[config.mk]
export PLATFORM = ihp-sg13g2
export DESIGN_NAME = ebus_lane_arbiter
export DESIGN_NICKNAME = d
export VERILOG_FILES = /design/src/rtl/ebus_pkg.sv /design/src/rtl/ebus_lane_sel.sv /design/src/rtl/ebus_lane_arbiter.sv
export SDC_FILE = /design/constraint.sdc
export NUM_CORES = 1
export LEC_CHECK = 0
export BUFFER_PORTS_ARGS = -buffer_cell sg13g2_buf_2
export CORE_AREA = 30 30 477 480
export CTS_CLUSTER_SIZE = 7
export DETAILED_ROUTE_END_ITERATION = 8
export DIE_AREA = 0 0 507 510
export GPL_ROUTABILITY_DRIVEN = 0
export SYNTH_ARGS = -nofsm -noshare
export SYNTH_HDL_FRONTEND = slang
export SYNTH_SLANG_ARGS = --single-unit
export TNS_END_PERCENT = 30
[constraint.sdc]
create_clock -name clk -period 2.72 [get_ports clk]
set_input_delay 0.544 -clock clk [delete_from_list [all_inputs] [get_ports clk]]
set_output_delay 0.544 -clock clk [all_outputs]
set_load 0.01 [all_outputs]
[src/rtl/ebus_pkg.sv]
// Shared EBUS constants, lane slice type and lane boundary helpers.
package ebus_pkg;

  localparam int EBUS_WIDTH  = 36;
  localparam int EBUS_NLANE  = 6;
  localparam int EBUS_LANE_W = EBUS_WIDTH / EBUS_NLANE;

  // One lane's worth of EBUS data, bit 0 = most significant as on the backplane.
  typedef logic [0:EBUS_LANE_W-1] tEBUSlane;

  // First EBUS bit index of lane k.
  function automatic int lane_lo(input int k, input int lw = EBUS_LANE_W);
    return k * lw;
  endfunction

  // Last EBUS bit index of lane k.
  function automatic int lane_hi(input int k, input int lw = EBUS_LANE_W);
    return k * lw + lw - 1;
  endfunction

endpackage

[src/rtl/ebus_lane_sel.sv]
// Fixed-priority encoder for one EBUS lane: lowest requesting channel wins.
module ebus_lane_sel
  import ebus_pkg::*;
#(
  parameter  int NDRV = 32,
  localparam int IW   = $clog2(NDRV)
) (
  input  logic [NDRV-1:0] req_i,
  output logic [IW-1:0]   win_o,
  output logic            any_o,
  output logic            multi_o
);

  // Scan from the top down so the lowest requesting index is left in win_o.
  always_comb begin
    win_o = '0;
    for (int i = NDRV - 1; i >= 0; i--) begin
      if (req_i[i]) win_o = IW'(i);
    end
  end

  assign any_o   = |req_i;
  // Clearing the lowest set bit leaves something only if two or more requested.
  assign multi_o = |(req_i & (req_i - NDRV'(1)));

endmodule

[src/rtl/ebus_lane_arbiter.sv]
// Registered per-lane EBUS merge with sticky contention capture and stuck-driver watchdog.
module ebus_lane_arbiter
  import ebus_pkg::*;
#(
  parameter  int NDRV      = 32,
  parameter  int WIDTH     = EBUS_WIDTH,
  parameter  int NLANE     = EBUS_NLANE,
  parameter  int TIMEOUT   = 255,
  parameter  int IDLE_HOLD = 0,
  localparam int IW        = $clog2(NDRV),
  localparam int LW        = WIDTH / NLANE,
  localparam int CW        = $clog2(TIMEOUT + 2)
) (
  input  logic                          clk,
  input  logic                          crobar_l,
  input  logic [NDRV-1:0]               drv_driving,
  input  logic [NDRV-1:0][0:WIDTH-1]    drv_data,
  input  logic [NDRV-1:0][0:NLANE-1]    drv_lane_en,
  output logic [0:WIDTH-1]              ebus_data,
  output logic                          ebus_valid,
  output logic [0:NLANE-1][IW-1:0]      lane_owner,
  output logic                          contention,
  output logic [NDRV-1:0]               contention_map,
  output logic                          stuck,
  output logic [IW-1:0]                 stuck_owner,
  input  logic                          err_clr
);

  logic [0:NLANE-1][NDRV-1:0] lane_req;
  logic [0:NLANE-1][IW-1:0]   lane_win;
  logic [0:NLANE-1]           lane_any;
  logic [0:NLANE-1]           lane_multi;

  logic [0:WIDTH-1]         data_d, data_q;
  logic                     valid_d, valid_q;
  logic [0:NLANE-1][IW-1:0] owner_d, owner_q;
  logic                     cont_d, cont_q;
  logic [NDRV-1:0]          map_d, map_q;
  logic                     stuck_d, stuck_q;
  logic [IW-1:0]            stuck_own_d, stuck_own_q;
  logic [CW-1:0]            cnt_d, cnt_q;
  logic [IW-1:0]            wd_owner_d, wd_owner_q;
  logic                     wd_any;
  logic                     cont_ev;
  logic [NDRV-1:0]          map_ev;
  logic                     stuck_ev;

  // Build each lane's request set from the drive strobes and lane enables.
  always_comb begin
    lane_req = '0;
    for (int k = 0; k < NLANE; k++) begin
      for (int i = 0; i < NDRV; i++) begin
        lane_req[k][i] = drv_driving[i] & drv_lane_en[i][k];
      end
    end
  end

  for (genvar g = 0; g < NLANE; g++) begin : g_lane
    ebus_lane_sel #(.NDRV(NDRV)) u_sel (
      .req_i   (lane_req[g]),
      .win_o   (lane_win[g]),
      .any_o   (lane_any[g]),
      .multi_o (lane_multi[g])
    );
  end

  // Merge winning slices; idle lanes either clear or keep their last value.
  always_comb begin
    data_d  = (IDLE_HOLD != 0) ? data_q  : '0;
    owner_d = (IDLE_HOLD != 0) ? owner_q : '0;
    for (int k = 0; k < NLANE; k++) begin
      if (lane_any[k]) begin
        data_d[lane_lo(k, LW) +: LW] = drv_data[lane_win[k]][lane_lo(k, LW) +: LW];
        owner_d[k]                   = lane_win[k];
      end
    end
    valid_d = |lane_any;
  end

  // Contention capture: a new event always sets, and reloads the map unless one is already latched.
  always_comb begin
    cont_ev = |lane_multi;
    map_ev  = '0;
    for (int k = 0; k < NLANE; k++) begin
      if (lane_multi[k]) map_ev = map_ev | lane_req[k];
    end
    cont_d = cont_q;
    map_d  = map_q;
    if (err_clr) begin
      cont_d = 1'b0;
      map_d  = '0;
    end
    if (cont_ev) begin
      cont_d = 1'b1;
      if (!cont_q || err_clr) map_d = map_ev;
    end
  end

  // Watchdog: count how long the overall highest-priority driver has held the bus.
  always_comb begin
    wd_owner_d = '0;
    for (int i = NDRV - 1; i >= 0; i--) begin
      if (drv_driving[i]) wd_owner_d = IW'(i);
    end
    wd_any = |drv_driving;
    cnt_d  = cnt_q;
    if (!wd_any) begin
      cnt_d = '0;
    end else if (cnt_q == '0 || wd_owner_d != wd_owner_q) begin
      cnt_d = CW'(1);
    end else if (cnt_q < CW'(TIMEOUT + 1)) begin
      cnt_d = cnt_q + CW'(1);
    end
    stuck_ev    = (cnt_q == CW'(TIMEOUT + 1));
    stuck_d     = stuck_q;
    stuck_own_d = stuck_own_q;
    if (err_clr) begin
      stuck_d     = 1'b0;
      stuck_own_d = '0;
    end
    if (stuck_ev && (!stuck_q || err_clr)) begin
      stuck_d     = 1'b1;
      stuck_own_d = wd_owner_q;
    end else if (stuck_ev) begin
      stuck_d = 1'b1;
    end
  end

  // All state registers; crobar drops everything immediately.
  always_ff @(posedge clk or negedge crobar_l) begin
    if (!crobar_l) begin
      data_q      <= '0;
      valid_q     <= 1'b0;
      owner_q     <= '0;
      cont_q      <= 1'b0;
      map_q       <= '0;
      stuck_q     <= 1'b0;
      stuck_own_q <= '0;
      cnt_q       <= '0;
      wd_owner_q  <= '0;
    end else begin
      data_q      <= data_d;
      valid_q     <= valid_d;
      owner_q     <= owner_d;
      cont_q      <= cont_d;
      map_q       <= map_d;
      stuck_q     <= stuck_d;
      stuck_own_q <= stuck_own_d;
      cnt_q       <= cnt_d;
      wd_owner_q  <= wd_owner_d;
    end
  end

  assign ebus_data      = data_q;
  assign ebus_valid     = valid_q;
  assign lane_owner     = owner_q;
  assign contention     = cont_q;
  assign contention_map = map_q;
  assign stuck          = stuck_q;
  assign stuck_owner    = stuck_own_q;

endmodule

Yosys cells after proc, flatten, opt, wreduce, memory -nomap -nowiden
Index checks and enable logic that the tools add are counted.

Add/sub/neg operators: 7. Magnitude comparators: 7. Equality and inequality tests: 3. Muxes and demuxes: 266. Bitwise gates (word level): 203. Reduce and logical (&&, ||, !) cells: 25.

Operators by type and width (count): two-way mux 5 bit (232); binary-select mux 36 bit (select 5 bit) (6); OR reduction 32 bit (13); OR reduction 192 bit (2); two-way mux 32 bit (9); AND 1 bit (192); AND 32 bit (6); subtractor 32 x 1 -> 32 bit, second input constant (6); bitwise OR 32 bit (5); two-way mux 6 bit (7); less-than comparator 5 x 6 -> 1 bit, second input constant (6); two-way mux 36 bit (1); two-way mux 30 bit (1); two-way mux 9 bit (3); two-way mux 24 bit (1); two-way mux 18 bit (1); two-way mux 12 bit (1); adder 9 x 1 -> 9 bit, second input constant (1); equality test 9 bit, second input constant (1); logical NOT 9 bit (1); less-than comparator 9 bit, second input constant (1); != test 5 bit (1); two-way mux 1 bit (4); nonzero test 2 bit (2); 5 further kinds (8).

Flip-flop bits (word level): 120. Input bits: 1379. Word-level logic and storage cells: 525.

Logic depth before layout (Yosys ltp)
Gate-level depths: netlist of the first run.

Word-level depth: 36. Gate-level depth with buffers: 18.

Modules after synthesis
From an unflattened synthesis of the first run, not the netlist that was laid out.

Cell total of the unflattened synthesis: 2140. Area, all modules: 35390.3 µm².

By module, submodules not included: ebus_lane_arbiter (instances 1, cells an instance 1358, area each 27930.8 µm², seq. area each 5878.7 µm²); ebus_lane_sel at g_lane[0].u_sel ... (instances 5, cells an instance 130, area each 1240.8 µm², seq. area each 0.0 µm²); ebus_lane_sel at g_lane[1].u_sel (instances 1, cells an instance 132, area each 1255.5 µm², seq. area each 0.0 µm²).

Worst setup path before layout of the first run
No wires, ideal clock.

Kind: input port to flip-flop. From: input drv_driving[31]. To: register data_q, in the netlist ebus_data[1]. Setup time: 0.119 ns. Arrival time: 2.394 ns. Data required time: 2.601 ns. Setup slack: 0.207 ns. Stages on the path: 13. Path buffers: 5. Path through: buf_2 > buf_2 > nand2_1 > nand4_1 > nor2b_1 > o21ai_1 > a21o_1 > buf_2 > buf_2 > buf_4 > mux4_1 > mux4_1 > a21o_1.

Cells in the longest elaborated chain, start to end: 36. Elaborated cells on any way between the ends: 37. Classes of those cells: mux: 35; bitwise: 1; reduce/logical: 1.

RTL lines: start: declaration (RTL line ebus_lane_arbiter.sv:16) `input logic [NDRV-1:0] drv_driving,`; AND 1 bit (*) (RTL line ebus_lane_arbiter.sv:53) `lane_req[k][i] = drv_driving[i] & drv_lane_en[i][k];`; two-way mux 5 bit (32 in a row) (RTL line ebus_lane_sel.sv:18) `if (req_i[i]) win_o = IW'(i);`; binary-select mux 36 bit (select 5 bit) (RTL line ebus_lane_arbiter.sv:73) `data_d[lane_lo(k, LW) +: LW] = drv_data[lane_win[k]][lane_lo(k, LW) +: LW];`; two-way mux 36 bit (implied by the code) (RTL line ebus_lane_arbiter.sv:73); two-way mux 6 bit (*) (RTL line ebus_lane_arbiter.sv:72) `if (lane_any[k]) begin`; net data_d (one bit) (RTL line ebus_lane_arbiter.sv:34) `logic [0:WIDTH-1] data_d, data_q;`; end signal: assignment (RTL line ebus_lane_arbiter.sv:142) `data_q <= data_d;`; end: declaration (RTL line ebus_lane_arbiter.sv:34).

The timed path passes the listed nets; every way through them passes the cells marked *. The select of a mux whose other input is x is not followed. A chain may end at the register's enable or synchronous reset.

Final worst setup path of the first run
From: input drv_driving[16]. To: register map_q[31] (netlist: contention_map[31]).

Cells in the longest elaborated chain, start to end: 17. Elaborated cells on any way between the ends: 38. Classes of those cells: add/sub: 6; mux: 8; bitwise: 17; reduce/logical: 7.

RTL lines: AND 1 bit (RTL line ebus_lane_arbiter.sv:53); subtractor 32 x 1 -> 32 bit (RTL line ebus_lane_sel.sv:24) `assign multi_o = |(req_i & (req_i - NDRV'(1)));`; AND 32 bit (RTL line ebus_lane_sel.sv:24); OR reduction 32 bit (RTL line ebus_lane_sel.sv:24); two-way mux 32 bit (RTL line ebus_lane_arbiter.sv:85) `if (lane_multi[k]) map_ev = map_ev | lane_req[k];`; bitwise OR 32 bit (RTL line ebus_lane_arbiter.sv:85); two-way mux 32 bit (RTL line ebus_lane_arbiter.sv:85); bitwise OR 32 bit (RTL line ebus_lane_arbiter.sv:85); [... 2 more ...]; two-way mux 32 bit (RTL line ebus_lane_arbiter.sv:85); bitwise OR 32 bit (RTL line ebus_lane_arbiter.sv:85); two-way mux 32 bit (RTL line ebus_lane_arbiter.sv:85); bitwise OR 32 bit (RTL line ebus_lane_arbiter.sv:85); two-way mux 32 bit (RTL line ebus_lane_arbiter.sv:85); two-way mux 32 bit (RTL line ebus_lane_arbiter.sv:95) `if (!cont_q || err_clr) map_d = map_ev;`; two-way mux 32 bit (*) (RTL line ebus_lane_arbiter.sv:93) `if (cont_ev) begin`; net map_d[31] (RTL line ebus_lane_arbiter.sv:38) `logic [NDRV-1:0] map_d, map_q;`; end signal: assignment (RTL line ebus_lane_arbiter.sv:146) `map_q <= map_d;`; end: declaration (RTL line ebus_lane_arbiter.sv:38).

The timed path passes the listed nets; every way through them passes the cells marked *.

==> results.md, run 1 <==
- The height of the chip is 510 um.
- The number of buffers inserted by hold repair at cts is 0.
- Once detailed placement completed, the half-perimeter wirelength came to 244,000 um.
- The beginning of the critical path is drv_driving[16].
- The shortest clock period the worst path allows after layout is 2.64 ns.
- The clock tree synthesis step divided the H-tree into 5 levels.
- The I/O pin total is 1,485.
- At the pin with the least slew margin, the transition time is 0.506 ns.
- For this run, the number of Yosys warnings is 1.
- The number of antenna violations at the first check in global routing is 42.
- Of all cell types, the one taking the most synthesized area is sg13g2_mux4_1.
- Buffers placed on the I/O ports in this run total 1,484.
- The number of design rule violations left after detail routing is 0.
- The global routing usage summed across all routing layers is 12.6%.
- The library cell contributing the largest single delay on the critical path is sg13g2_nor4_2.
- On the final layout, the worst hold slack is between 0.3 and 0.4 ns.
- In the finished design, the share of the clock period the worst path needs comes to 97.1%.
- The root buffer cell is sg13g2_buf_16.
- The clock sink count is 120.
- The violation count after the first detailed-route iteration is 2,960.
- The core box area is 199,000 um2.
- Fill cells in the final layout number 13,800.
- The synthesized netlist occupies a cell area of approximately 37,000 um2.
- The setup fix buffers added after clock tree synthesis is 0.
- The overall routed net length is 265,000 um.
- In the final layout, the share of cells above drive strength 1 is approximately two fifths.
- The highest clock rate is 378 MHz.
- Yosys attributes the largest share of cell area to sg13g2_mux4_1 (29%), sg13g2_dfrbpq_1 (16%), sg13g2_a22oi_1 (7.9%), sg13g2_nand2_1 (6.8%), sg13g2_mux2_1 (5.4%).
- Dividing the detail-routed via count by the number of cells gives 7.12.
- In this run the critical register-to-register path is launched from cnt_q[3]$_DFFE_PN0P_.
- Data on the critical path is required at its endpoint by 2.91 ns.
- The total via count in the routed design is ~30,000.
- The floorplan die width is 507 um.
- The relative contribution of sequential cells to total power is 25.3%.
- The number of max-fanout violations in the final report is 1.
- The number of resized instances in the post-cts repair step is 0.
- The number of nets produced by synthesis is 3,868.
- The most frequent standard cell in the layout excluding fill and tap cells is sg13g2_buf_2.
- Synthesis instantiated 35 different standard cells from the library.
- The worst min-delay path startpoint is stuck_owner[1]$_DFFE_PN0P_.
- The remaining number of nets flagged by the antenna check after routing is 0.
- The number of violations of the max-capacitance limit is 0.
- The signal arrival time at the worst endpoint is 2.83 ns.
- The worst setup path is captured at a flip-flop.
- The final worst slack is slightly below 0.08 ns.
- The first global-routing pass estimated about 330,000 um of wire.
- The clock network burns about a third of the power.
- The synthesized instance count is 2,489.
- After routing the design area is between 50,000 and 60,000 um2.
- The number of placement rows is 118.
- The max-slew violation total from the final report is 0.
- Sequential cells were found to cover 16.0% of the synthesized design area.
- Of the total power, combinational logic draws 40.6%.
- The setup clock skew after layout is 0.0147 ns.
- For this design the total switching power over the nets is 3.24 mW.
- The final-report hold violation count is 0.
- Summed over all cells, the static leakage comes to 9340 nW.
- The worst register-to-register path has a setup slack of 1.58 ns.
- The final net count is 5,641.
- The critical path is of the in2reg type.
- The remaining max-slew budget at the tightest pin is 79.8%.
- TritonCTS created between 40 and 50 clock buffers.
- The die area is around 260,000 um2.
- The synthesis-to-layout area growth is 49.8%.
- The internal portion of the total power is 7.58 mW.
- The pin count of the biggest net entering global routing is 17.
- Counting along the longest clock path gives a buffer depth of 3.
- The final reports fail on max-fanout violations.
- In this run the critical register-to-register path is captured at stuck_owner[4]$_DFFE_PN0P_.
- The number of global-route vias before repair is 30,000.
- The flip-flop and latch count after synthesis is 120.
- At the placement stage, the worst setup path has a slack of -0.322 ns.
- In this run the worst path has a maximum fanout of 8.
- On the worst path, the slowest cell contributes a delay of 0.21 ns.
- The power density relative to cell area is 196 nW/um2.
- Setup repair after global routing could not meet its margin everywhere.
- The number of tap cells inserted is 0.
- Traced cell by cell, the critical path runs through buf_2 > buf_1 > a22oi_1 > nand3_1 > nor4_2 > buf_8 > a22oi_1 > nor4_2 > nand3b_1 > buf_4 > buf_1 > a221oi_1 > nor2b_1 > o21ai_1 > o21ai_1.
- The worst reg-to-reg path cell count is 4.
- The path class of the lowest-slack min-delay path is reg2reg.
- After global routing the overflow that remains totals 0.
- The flow ran to the end, but the final reports show violations.
- The top-area cell type share of the netlist area is 29.4%.
- Once layout is complete, the utilization of the core stands at roughly 28%.
- The worst hold path terminates at stuck_owner[1]$_DFFE_PN0P_.
- The worst hold path stage count is 2.
- The type of element launching the critical path is an input port.
- The starting utilization of the core area is 18.5%.
- In this run switching power makes up between 20% and 30% of total power.
- The average wire length per cell after detail routing is between 60 and 70 um.
- The top cell types in the final layout, fill and taps aside, are sg13g2_buf_2 (1,576), sg13g2_buf_1 (397), sg13g2_nand2_1 (344), sg13g2_mux4_1 (284), sg13g2_a22oi_1 (270).
- At the later pin of the worst-skew pair, clock insertion delay measures 0.31 ns.
- The worst ir drop on vdd is between 10 and 15 mV.
- A synthesized cell averages ~15 um2.
- The clock transition at the register clock pins on the worst setup and hold paths after CTS is 0.02 ns.
- The total iterations of the first detailed-routing run is 5.
- After detailed placement, the total cell area comes to approximately 53,000 um2.
- The CTS tree is done.
- Setup violations remaining at the end of the flow were counted as 0.
## Yosys cell counts
cell,count
sg13g2_a21o_1,33
sg13g2_a21oi_1,95
sg13g2_a21oi_2,1
sg13g2_a221oi_1,33
sg13g2_a22oi_1,270
sg13g2_and2_1,83
sg13g2_and3_1,14
sg13g2_and4_1,11
sg13g2_buf_1,223
sg13g2_buf_16,1
sg13g2_buf_2,87
sg13g2_buf_4,33
sg13g2_buf_8,10
sg13g2_dfrbpq_1,120
sg13g2_inv_1,88
sg13g2_mux2_1,110
sg13g2_mux4_1,284
sg13g2_nand2_1,344
sg13g2_nand2b_1,36
sg13g2_nand3_1,101
sg13g2_nand3b_1,6
sg13g2_nand4_1,130
sg13g2_nor2_1,104
sg13g2_nor2_2,2
sg13g2_nor2b_1,34
sg13g2_nor3_1,32
sg13g2_nor3_2,2
sg13g2_nor4_1,31
sg13g2_nor4_2,7
sg13g2_o21ai_1,134
sg13g2_or2_1,12
sg13g2_or3_1,1
sg13g2_or4_1,5
sg13g2_xnor2_1,7
sg13g2_xor2_1,5
## power by group through the flow
stage	registers (mW)	logic, mW	clock network, mW
after floorplan	2.76	2.27	0
after global placement	2.75	4.30	0
after detailed placement	2.75	4.34	0
after CTS	2.74	4.36	3.73
after global routing	2.75	4.64	3.84
final	2.73	4.39	3.70
## metal layers
metal	vias to the layer above	global-route usage, %	wire length [um]
Metal1	13400	-	-
Metal2	14600	27.9	119000
Metal3	2123	21.6	123000
Metal4	242	1.44	20400
Metal5	-	0.225	2930
## state kept, by name (all words and copies together) (netlist names)
register and cells:
ebus_data 36, contention_map 32, lane_owner 30, wd_owner_q 5, stuck 1, cnt_q 9
ebus_valid 1, contention 1, stuck_owner 5
## worst max-delay path by stage
stage | slack (ns) | to | depth (start not counted)
floorplan | 0.21 | ebus_data[1]$_DFF_PN0_ | 13
global placement | -0.31 | contention_map[31]$_DFF_PN0_ | 15
detailed placement | -0.32 | contention_map[31]$_DFF_PN0_ | 15
CTS | 0.05 | contention_map[31]$_DFF_PN0_ | 15
global route | -0.04 | ebus_data[7]$_DFF_PN0_ | 15
finish | 0.08 | contention_map[31]$_DFF_PN0_ | 15
## area by class of cell
class                           count  area, um2  area share (%)
Timing Repair Buffer             2076      19200            34.8
Clock inverter                      8       43.5          0.0789
Multi-Input combinational cell   1927      27300            49.5
Inverter                           88        479           0.868
Antenna cell                        3       16.3          0.0296
Clock buffer                       49       2220            4.03
Sequential cell                   120       5880            10.6
## kinds of logic after synthesis
logic type | synth area share, %
simple gates | 22.8
compound gates | 16.1
buf+inv | 9.90
mux | 34.8
flops | 16.0
xor+xnor | 0.473
## worst max-delay path, delay by kind of cell
kind	cells	cell delay (ns)
simple gates	5	0.82
buf+inv	5	0.74
compound gates	5	0.72
## per-stage QoR
step | std cells | setup TNS [ns] | power, mW
global route | 4271 | -0.0417 | 11.2
detailed placement | 4209 | -11.37 | 7.09
floorplan | 2489 | 0 | 5.03
global placement | 4209 | -10.42 | 7.06
CTS | 4266 | 0 | 10.8
finish | 4271 | 0 | 10.8
Note: power is estimated with default switching activity, not from simulation.
==> inputs of run 2 (changes only) <==
- RECOVER_POWER: not set -> 50
==> run 2 against run 1 <==
Compared with the run above: the flow still finishes with violations (max-fanout violations); sequential cell count is the same; global-route usage unchanged; utilization down 0.065 points; count of clock-buffer cells in the layout is the same; worst hold slack worse by 0.0020 ns; sequential power about the same; routed wire length hardly changed; setup slack lost 0.020 ns; die area stayed put; via count shrank 0.19%; maximum frequency is 0.74% lower; sequential share of layout area is essentially flat; critical endpoint is now contention_map[1]$_DFF_PN0_; largest cell class unchanged; largest power group unchanged; highest routed layer unchanged.
==> results.md, run 2 (synthesis gave the netlist of run 1 again) <==
- The total iterations of the first detailed-routing run is 5 (unchanged).
- The violation count after the first detailed-route iteration is 2,956 (was 2,960).
- The final instance area came to 55,100 um2 (was 55,200 um2).
- The sum of negative setup slack came to 0 ns (unchanged).
- The total leakage power was 9340 nW (about the same).
- Commonest cells after routing, fill and taps aside: sg13g2_buf_2 (1,506), sg13g2_buf_1 (468), sg13g2_nand2_1 (344), sg13g2_mux4_1 (284), sg13g2_a22oi_1 (270) (was sg13g2_buf_2 (1,576), sg13g2_buf_1 (397), sg13g2_nand2_1 (344), sg13g2_mux4_1 (284), sg13g2_a22oi_1 (270)).
- The clock transition at the register clock pins on the worst setup and hold paths after CTS came to 0.02 ns (about the same).
- The final hold slack is 0.301 ns (was 0.303 ns).
- The overall routed net length is 265,000 um (about the same).
- The flip-flop count of the largest register, all copies and words added came to 36 (unchanged).
- The global routing usage summed across all routing layers is 12.6% (unchanged).
- The setup fix buffers added after clock tree synthesis is 0 (unchanged).
- The worst min-delay path startpoint is contention_map[28]$_DFF_PN0_ (was stuck_owner[1]$_DFFE_PN0P_).
- The number of fillers in the final layout was 13,800 (about the same).
- The number of vias per cell is 7.11 (was 7.12).
- Violations in the final reports: max-fanout violations (unchanged).
- The type of element launching the critical path is an input port (unchanged).
- The clock sink count is 120 (unchanged).
- The deepest clock path buffer count is 3 (unchanged).
- The die area is 259,000 um2 (unchanged).
- The root buffer cell is sg13g2_buf_16 (unchanged).
- The library cell contributing the largest single delay on the critical path is sg13g2_buf_1 (was sg13g2_nor4_2).
- The beginning of the critical path is drv_driving[19] (was drv_driving[16]).
- The pre-CTS setup slack is -0.322 ns (unchanged).
- The CTS tree is done (unchanged).
- The area after detailed placement came to 52,900 um2 (unchanged).
- The max-slew violation total from the final report was 0 (unchanged).
- The number of placed cells counting well taps is 4,209 (unchanged).
- The number of antenna violations at the first check in global routing is 42 (unchanged).
- The synthesis-to-layout area growth is 49.4% (was 49.8%).
- The number of max-fanout violations in the final report is 1 (unchanged).
- The most frequent standard cell in the layout excluding fill and tap cells is sg13g2_buf_2 (unchanged).
- The total power draw came to 10.8 mW (about the same).
- The number of resized instances in the post-cts repair step is 0 (unchanged).
- The floorplan die width came to 507 um (unchanged).
- The power density relative to cell area is 196 nW/um2 (about the same).
- The first-pass GRT wire length was 332,000 um (unchanged).
- The setup clock skew after layout is 0.0147 ns (about the same).
- The signal arrival time at the worst endpoint is 2.86 ns (was 2.83 ns).
- The number of standard cells in the layout, taps in and fillers out is 4,272 (was 4,271).
- The highest clock rate is 376 MHz (was 378 MHz).
- The largest stage delay on the critical path is 0.25 ns (was 0.21 ns).
- The cell seen most often among critical-path stages is sg13g2_buf_1.
- The number of design rule violations left after detail routing is 0 (unchanged).
- Run status: finished, violations left (unchanged).
- The remaining number of nets flagged by the antenna check after routing is 0 (unchanged).
- The sum of net half-perimeters after detailed placement is 244,000 um (unchanged).
- The path class of the lowest-slack min-delay path is reg2reg (unchanged).
- The number of buffers inserted by hold repair at cts is 0 (unchanged).
- The number of levels the H-tree was split into is 5 (unchanged).
- The clock latency of the later-clocked register in the worst-skew pair was 0.31 ns (about the same).
- The number of clock buffers inserted by TritonCTS is 49 (unchanged).
- Unrepaired setup endpoints after global routing: true (unchanged).
- The share of layout cells above drive strength 1 is 39.1% (was 40.8%).
- The number of violations of the max-capacitance limit was 0 (unchanged).
- The number of global-route vias before repair is 30,000 (unchanged).
- The worst-margin pin slew is 0.549 ns (was 0.506 ns).
- The shortest clock period the worst path allows after layout is 2.66 ns (was 2.64 ns).
- The path type of the worst setup path is in2reg (unchanged).
- The average wire length per cell after detail routing came to 62.1 um (about the same).
- The number of tap cells inserted is 0 (unchanged).
- The total via count in the routed design came to 30,400 (about the same).
- The final net count is 5,641 (unchanged).
- The final-report hold violation count is 0 (unchanged).
- The maximum net fanout on the critical path was 7 (was 8).
- The core box area is 199,000 um2 (unchanged).
- The origin of the critical flop-to-flop path is cnt_q[3]$_DFFE_PN0P_ (unchanged).
- The final worst slack is 0.0582 ns (was 0.0780 ns).
- Cells along the critical path: buf_2 > a22oi_1 > buf_1 > nand3_1 > nor4_1 > nor4_1 > nor4_1 > nand4_1 > buf_1 > buf_1 > buf_1 > a22oi_1 > nand4_1 > nand3_1 > o21ai_1 (was buf_2 > buf_1 > a22oi_1 > nand3_1 > nor4_2 > buf_8 > a22oi_1 > nor4_2 > nand3b_1 > buf_4 > buf_1 > a221oi_1 > nor2b_1 > o21ai_1 > o21ai_1).
- The worst ir drop on vdd was 11.1 mV (was 10.7 mV).
- The number of placement rows is 118 (unchanged).
- The total overflow reported by the global router came to 0 (unchanged).
- The final critical-path share of the clock period is 97.9% (was 97.1%).
- The height of the chip is 510 um (unchanged).
- The pin count of the biggest net entering global routing is 17 (unchanged).
- The remaining max-slew budget at the tightest pin is 78.1% (was 79.8%).
- The utilization of the core after routing is 27.7% (about the same).
- The I/O pin total is 1,485 (unchanged).
- The required time of the critical path is 2.92 ns (was 2.91 ns).
- The kind of end point of the critical path is a flip-flop (unchanged).
- The setup violation total in the final timing report is 0 (unchanged).
- The number of port buffers is 1,484 (unchanged).
- The starting utilization of the core area is 18.5% (unchanged).
==> run 2: routing by layer <==
metal | up-vias | wire [um] | track usage [%] | share of wire (%)
Metal1 | 13400 | - | - | -
Metal2 | 14500 | 119000 | 27.9 | 45
Metal3 | 2169 | 124000 | 21.6 | 47
Metal4 | 237 | 20300 | 1.44 | 7.6
Metal5 | - | 2710 | 0.225 | 1.0
==> run 2: cell type report <==
| class | instances | area [um2] | share of cell area (%) |
|---|---|---|---|
| timing repair buffer | 2076 | 19100 | 34.7 |
| sequential | 120 | 5880 | 10.7 |
| inverter | 88 | 479 | 0.870 |
| clock buffer | 49 | 2220 | 4.04 |
| antenna | 4 | 21.8 | 0.0395 |
| clock inverter | 8 | 43.5 | 0.0791 |
| multi-input combinational | 1927 | 27300 | 49.6 |
==> run 2: critical path, delay by kind of cell <==
family	cells	cell delay, ns
compound gates	3	0.40
buf+inv	5	0.82
simple gates	7	1.09
==> run 2: power by group <==
| group | total [mW] | internal [mW] | switching [mW] |
|---|---|---|---|
| clock network | 3.70 | 2.62 | 1.07 |
| registers | 2.73 | 2.66 | 0.0780 |
| logic | 4.36 | 2.27 | 2.09 |
| total | 10.8 | 7.55 | 3.24 |
==> run 2: final timing paths <==
check / endpoint / slack, ns / cells past startpoint
worst max-delay path: contention_map[1]$_DFF_PN0_ / 0.06 / 15
worst min-delay path: contention_map[28]$_DFF_PN0_ / 0.30 / 2
worst max register to register: stuck_owner[4]$_DFFE_PN0P_ / 1.59 / 4
worst min register to register: contention_map[28]$_DFF_PN0_ / 0.30 / 2
max in group asynchronous: contention_map[30]$_DFF_PN0_ / 1.12 / 4
min in group asynchronous: lane_owner[17]$_DFF_PN0_ / 0.89 / 1
==> inputs of run 3 (changes only) <==
- CORE_AREA: 30 30 477 480 -> 30 30 474 477
- DIE_AREA: 0 0 507 510 -> 0 0 504 507
- clock period: 2.72 -> 2.1 ns (I/O delays scaled with it)
==> run 3 against run 2 <==
Compared with the run above: worst hold slack lost 0.0015 ns; clock skew shrank 0.0057 ns; global-route usage grew 1.2 points; final cell count grew 13%; sequential power grew 29%; design area grew 14%; non-clock buffer count grew 556; sequential share of layout area shrank 1.3 points; clock power grew 28%; the flow finishes with violations (max-fanout violations, negative setup slack); setup slack lost 0.41 ns; count of clock-buffer cells in the layout is the same.
==> results.md, run 3 (synthesis gave the netlist of run 1 again) <==
- The number of clock buffers inserted by TritonCTS is 49 (unchanged).
- The switching power of the nets is 4.39 mW (was 3.24 mW).
- The required time of the critical path was 2.30 ns (was 2.92 ns).
- The deepest clock path buffer count is 3 (unchanged).
- The worst-margin pin slew is 0.579 ns (was 0.549 ns).
- The height of the chip came to 507 um (was 510 um).
- The final net count was 6,197 (was 5,641).
- The largest stage delay on the critical path was 0.23 ns (was 0.25 ns).
- The overall routed net length was 286,000 um (was 265,000 um).
- The core box area is 198,000 um2 (was 199,000 um2).
- The maximum net fanout on the critical path came to 8 (was 7).
- The number of vias per cell is 6.88 (was 7.11).
- The library cell contributing the largest single delay on the critical path is sg13g2_nand4_1 (was sg13g2_buf_1).
- The synthesis-to-layout area growth is 70.1% (was 49.4%).
- The number of design rule violations left after detail routing is 0 (unchanged).
- The clock transition at the register clock pins on the worst setup and hold paths after CTS came to 0.03 ns (was 0.02 ns).
- The total overflow reported by the global router is 0 (unchanged).
- The number of placement rows is 118 (unchanged).
- The relative contribution of sequential cells to total power was 23.8% (was 25.3%).
- The share of total power in combinational logic came to 44.3% (was 40.4%).
- The share of layout cells above drive strength 1 came to 41.9% (was 39.1%).
- The final worst slack is -0.356 ns (was 0.0582 ns).
- The path type of the worst setup path is in2reg (unchanged).
- Commonest cells after routing, fill and taps aside: sg13g2_buf_2 (1,622), sg13g2_buf_1 (750), sg13g2_nand2_1 (325), sg13g2_mux4_1 (284), sg13g2_a22oi_1 (270) (was sg13g2_buf_2 (1,506), sg13g2_buf_1 (468), sg13g2_nand2_1 (344), sg13g2_mux4_1 (284), sg13g2_a22oi_1 (270)).
- The type of element launching the critical path is an input port (unchanged).
- The setup clock skew after layout is 0.00904 ns (was 0.0147 ns).
- The number of max-fanout violations in the final report is 2 (was 1).
- The pin count of the biggest net entering global routing is 17 (unchanged).
- Unrepaired setup endpoints after global routing: true (unchanged).
- The global routing usage summed across all routing layers is 13.8% (was 12.6%).
- The highest clock rate is about 410 MHz.
- The average wire length per cell after detail routing is 59.1 um (was 62.1 um).
- The die area is 256,000 um2 (was 259,000 um2).
- The total Metal4 wirelength after detailed routing is 26,800 um (was 20,300 um).
- The sum of negative setup slack came to -12.85 ns (was 0 ns).
- The floorplan die width is 504 um (was 507 um).
- The final hold slack is 0.300 ns (was 0.301 ns).
- The number of global-route vias before repair is 32,200 (was 30,000).
- The power density relative to cell area is 237 nW/um2 (was 196 nW/um2).
- Cells along the critical path: buf_16 > buf_8 > a22oi_1 > buf_8 > nand4_1 > buf_4 > buf_4 > buf_1 > inv_1 > a21oi_1 > nor3_1 > nand4_1 > buf_2 > buf_1 > buf_2 > a22oi_1 > nand4_1 > buf_2 > nand2_1 > o21ai_1 (was buf_2 > a22oi_1 > buf_1 > nand3_1 > nor4_1 > nor4_1 > nor4_1 > nand4_1 > buf_1 > buf_1 > buf_1 > a22oi_1 > nand4_1 > nand3_1 > o21ai_1).
- The shortest clock period the worst path allows after layout is 2.46 ns.
- The cell internal power dissipation is 10.4 mW (was 7.55 mW).
- The worst ir drop on vdd came to 12.0 mV (was 11.1 mV).
- The number of levels the H-tree was split into is 5 (unchanged).
- The final critical path takes up 117% of the cycle.
- The kind of end point of the critical path is a flip-flop (unchanged).
- The remaining number of nets flagged by the antenna check after routing is 0 (unchanged).
- The clock latency of the later-clocked register in the worst-skew pair came to 0.31 ns (about the same).
- The I/O pin total is 1,485 (unchanged).
- The number of placed cells counting well taps is 4,684 (was 4,209).
- The first-pass GRT wire length is 361,000 um (was 332,000 um).
- The max-slew violation total from the final report was 0 (unchanged).
- The remaining max-slew budget at the tightest pin was 76.9% (was 78.1%).
- The pre-CTS setup slack came to -0.846 ns (was -0.322 ns).
- The uppermost layer routed is Metal5 (unchanged).
- Run status: finished, violations left (unchanged).
- The total leakage power was 8900 nW (was 9340 nW).
- The path class of the lowest-slack min-delay path is reg2reg (unchanged).
- The family with the most delay on the worst path is buffers and inverters (was simple AND/OR/NAND/NOR gates).
- The number of tap cells inserted came to 0 (unchanged).
- The Metal2 layer wirelength in the final routing is 140,000 um (was 119,000 um).
- The violation count after the first detailed-route iteration is 3,753 (was 2,956).
- The number of antenna violations at the first check in global routing is 61 (was 42).
- The root buffer cell is sg13g2_buf_16 (unchanged).
- The total length of routed Metal3 wires is 118,000 um (was 124,000 um).
- The number of standard cells in the layout, taps in and fillers out is 4,844 (was 4,272).
- The number of port buffers was 1,484 (unchanged).
- The utilization of the core after routing was 31.7% (was 27.7%).
- The starting utilization of the core area is 18.6% (was 18.5%).
- The total via count in the routed design is 33,300 (was 30,400).
- The switching fraction of total power is 29.6% (was 30.0%).
- The sum of net half-perimeters after detailed placement was 261,000 um (was 244,000 um).
- The CTS tree is done (unchanged).
- The setup violation total in the final timing report is 63 (was 0).
- The most frequent standard cell in the layout excluding fill and tap cells is sg13g2_buf_2 (unchanged).
- The total iterations of the first detailed-routing run was 5 (unchanged).
- The final-report hold violation count is 0 (unchanged).
- The signal arrival time at the worst endpoint came to 2.65 ns (was 2.86 ns).
- Violations in the final reports: max-fanout violations, negative setup slack (was max-fanout violations).
- The number of fillers in the final layout came to 13,400 (was 13,800).
- The flip-flop count of the largest register, all copies and words added is 36 (unchanged).
- The clock sink count was 120 (unchanged).
- The worst path buffer plus inverter count is 11 (was 5).
- The clock share of power is 31.9% (was 34.2%).
- The number of violations of the max-capacitance limit is 0 (unchanged).
-- run 3: changes by cell type in the layout (fill, tap and decap cells not counted), sizes merged --
cell       change
antennanp     +16
buf          +556
-- run 3: final timing paths --
path                                         startpoint                      endpoint  slack (ns)  depth (start not counted)
min                        contention_map[31]$_DFF_PN0_  contention_map[31]$_DFF_PN0_        0.30                          2
max reg2reg                        cnt_q[1]$_DFFE_PN0P_    stuck_owner[2]$_DFFE_PN0P_        0.88                          4
max in group asynchronous                      crobar_l      lane_owner[21]$_DFF_PN0_        0.63                          3
min reg2reg                contention_map[31]$_DFF_PN0_  contention_map[31]$_DFF_PN0_        0.30                          2
min in group asynchronous                      crobar_l       ebus_data[27]$_DFF_PN0_        0.80                          1
max                                      drv_driving[4]  contention_map[24]$_DFF_PN0_       -0.36                         20
-- run 3: timing repair --
item                                    4_1_cts  5_1_grt
hold buffers                                  0        0
pin swaps                                   106       55
setup buffers                                87        1
endpoints found under the setup margin       77       79
cloned                                        0        0
hold endpoints to repair                      0        0
gates resized for setup                     243       65
-- run 3: area by class of cell --
| cell class | instances | area, um2 | area share, % |
|---|---|---|---|
| multi-input combinational | 1927 | 27700 | 44.1 |
| timing repair buffer | 2632 | 26300 | 41.9 |
| sequential | 120 | 5880 | 9.38 |
| clock buffer | 49 | 2220 | 3.54 |
| inverter | 88 | 499 | 0.796 |
| antenna | 20 | 109 | 0.174 |
| clock inverter | 8 | 43.5 | 0.0695 |
-- run 3: routing by layer --
layer   global-route usage, %  vias up
Metal2                   33.7    16100
Metal3                   20.7     2442
Metal5                0.00785        -
Metal4                   2.54      124
Metal1                      -    14600
-- run 3: tightest hold or removal path, stage by stage, from the launching register on --
cell and delay, ns:
sg13g2_dfrbpq_1 0.17, sg13g2_inv_1 0.03, sg13g2_o21ai_1 0.05
-- run 3: per-stage QoR --
stage                     instance area, um2  power, mW
after global placement                 57600       9.63
after CTS                              62200       14.8
after detailed placement               57600       9.68
final                                  62700       14.8
after global routing                   62700       15.4
after floorplan                        37100       6.54
-- run 3: power by group through the flow --
stage	Sequential (mW)	Clock, mW	Combinational [mW]
after floorplan	3.57	0	2.97
after global placement	3.54	0	6.09
after detailed placement	3.54	0	6.14
after CTS	3.53	4.80	6.46
after global routing	3.54	4.94	6.93
final	3.53	4.74	6.58
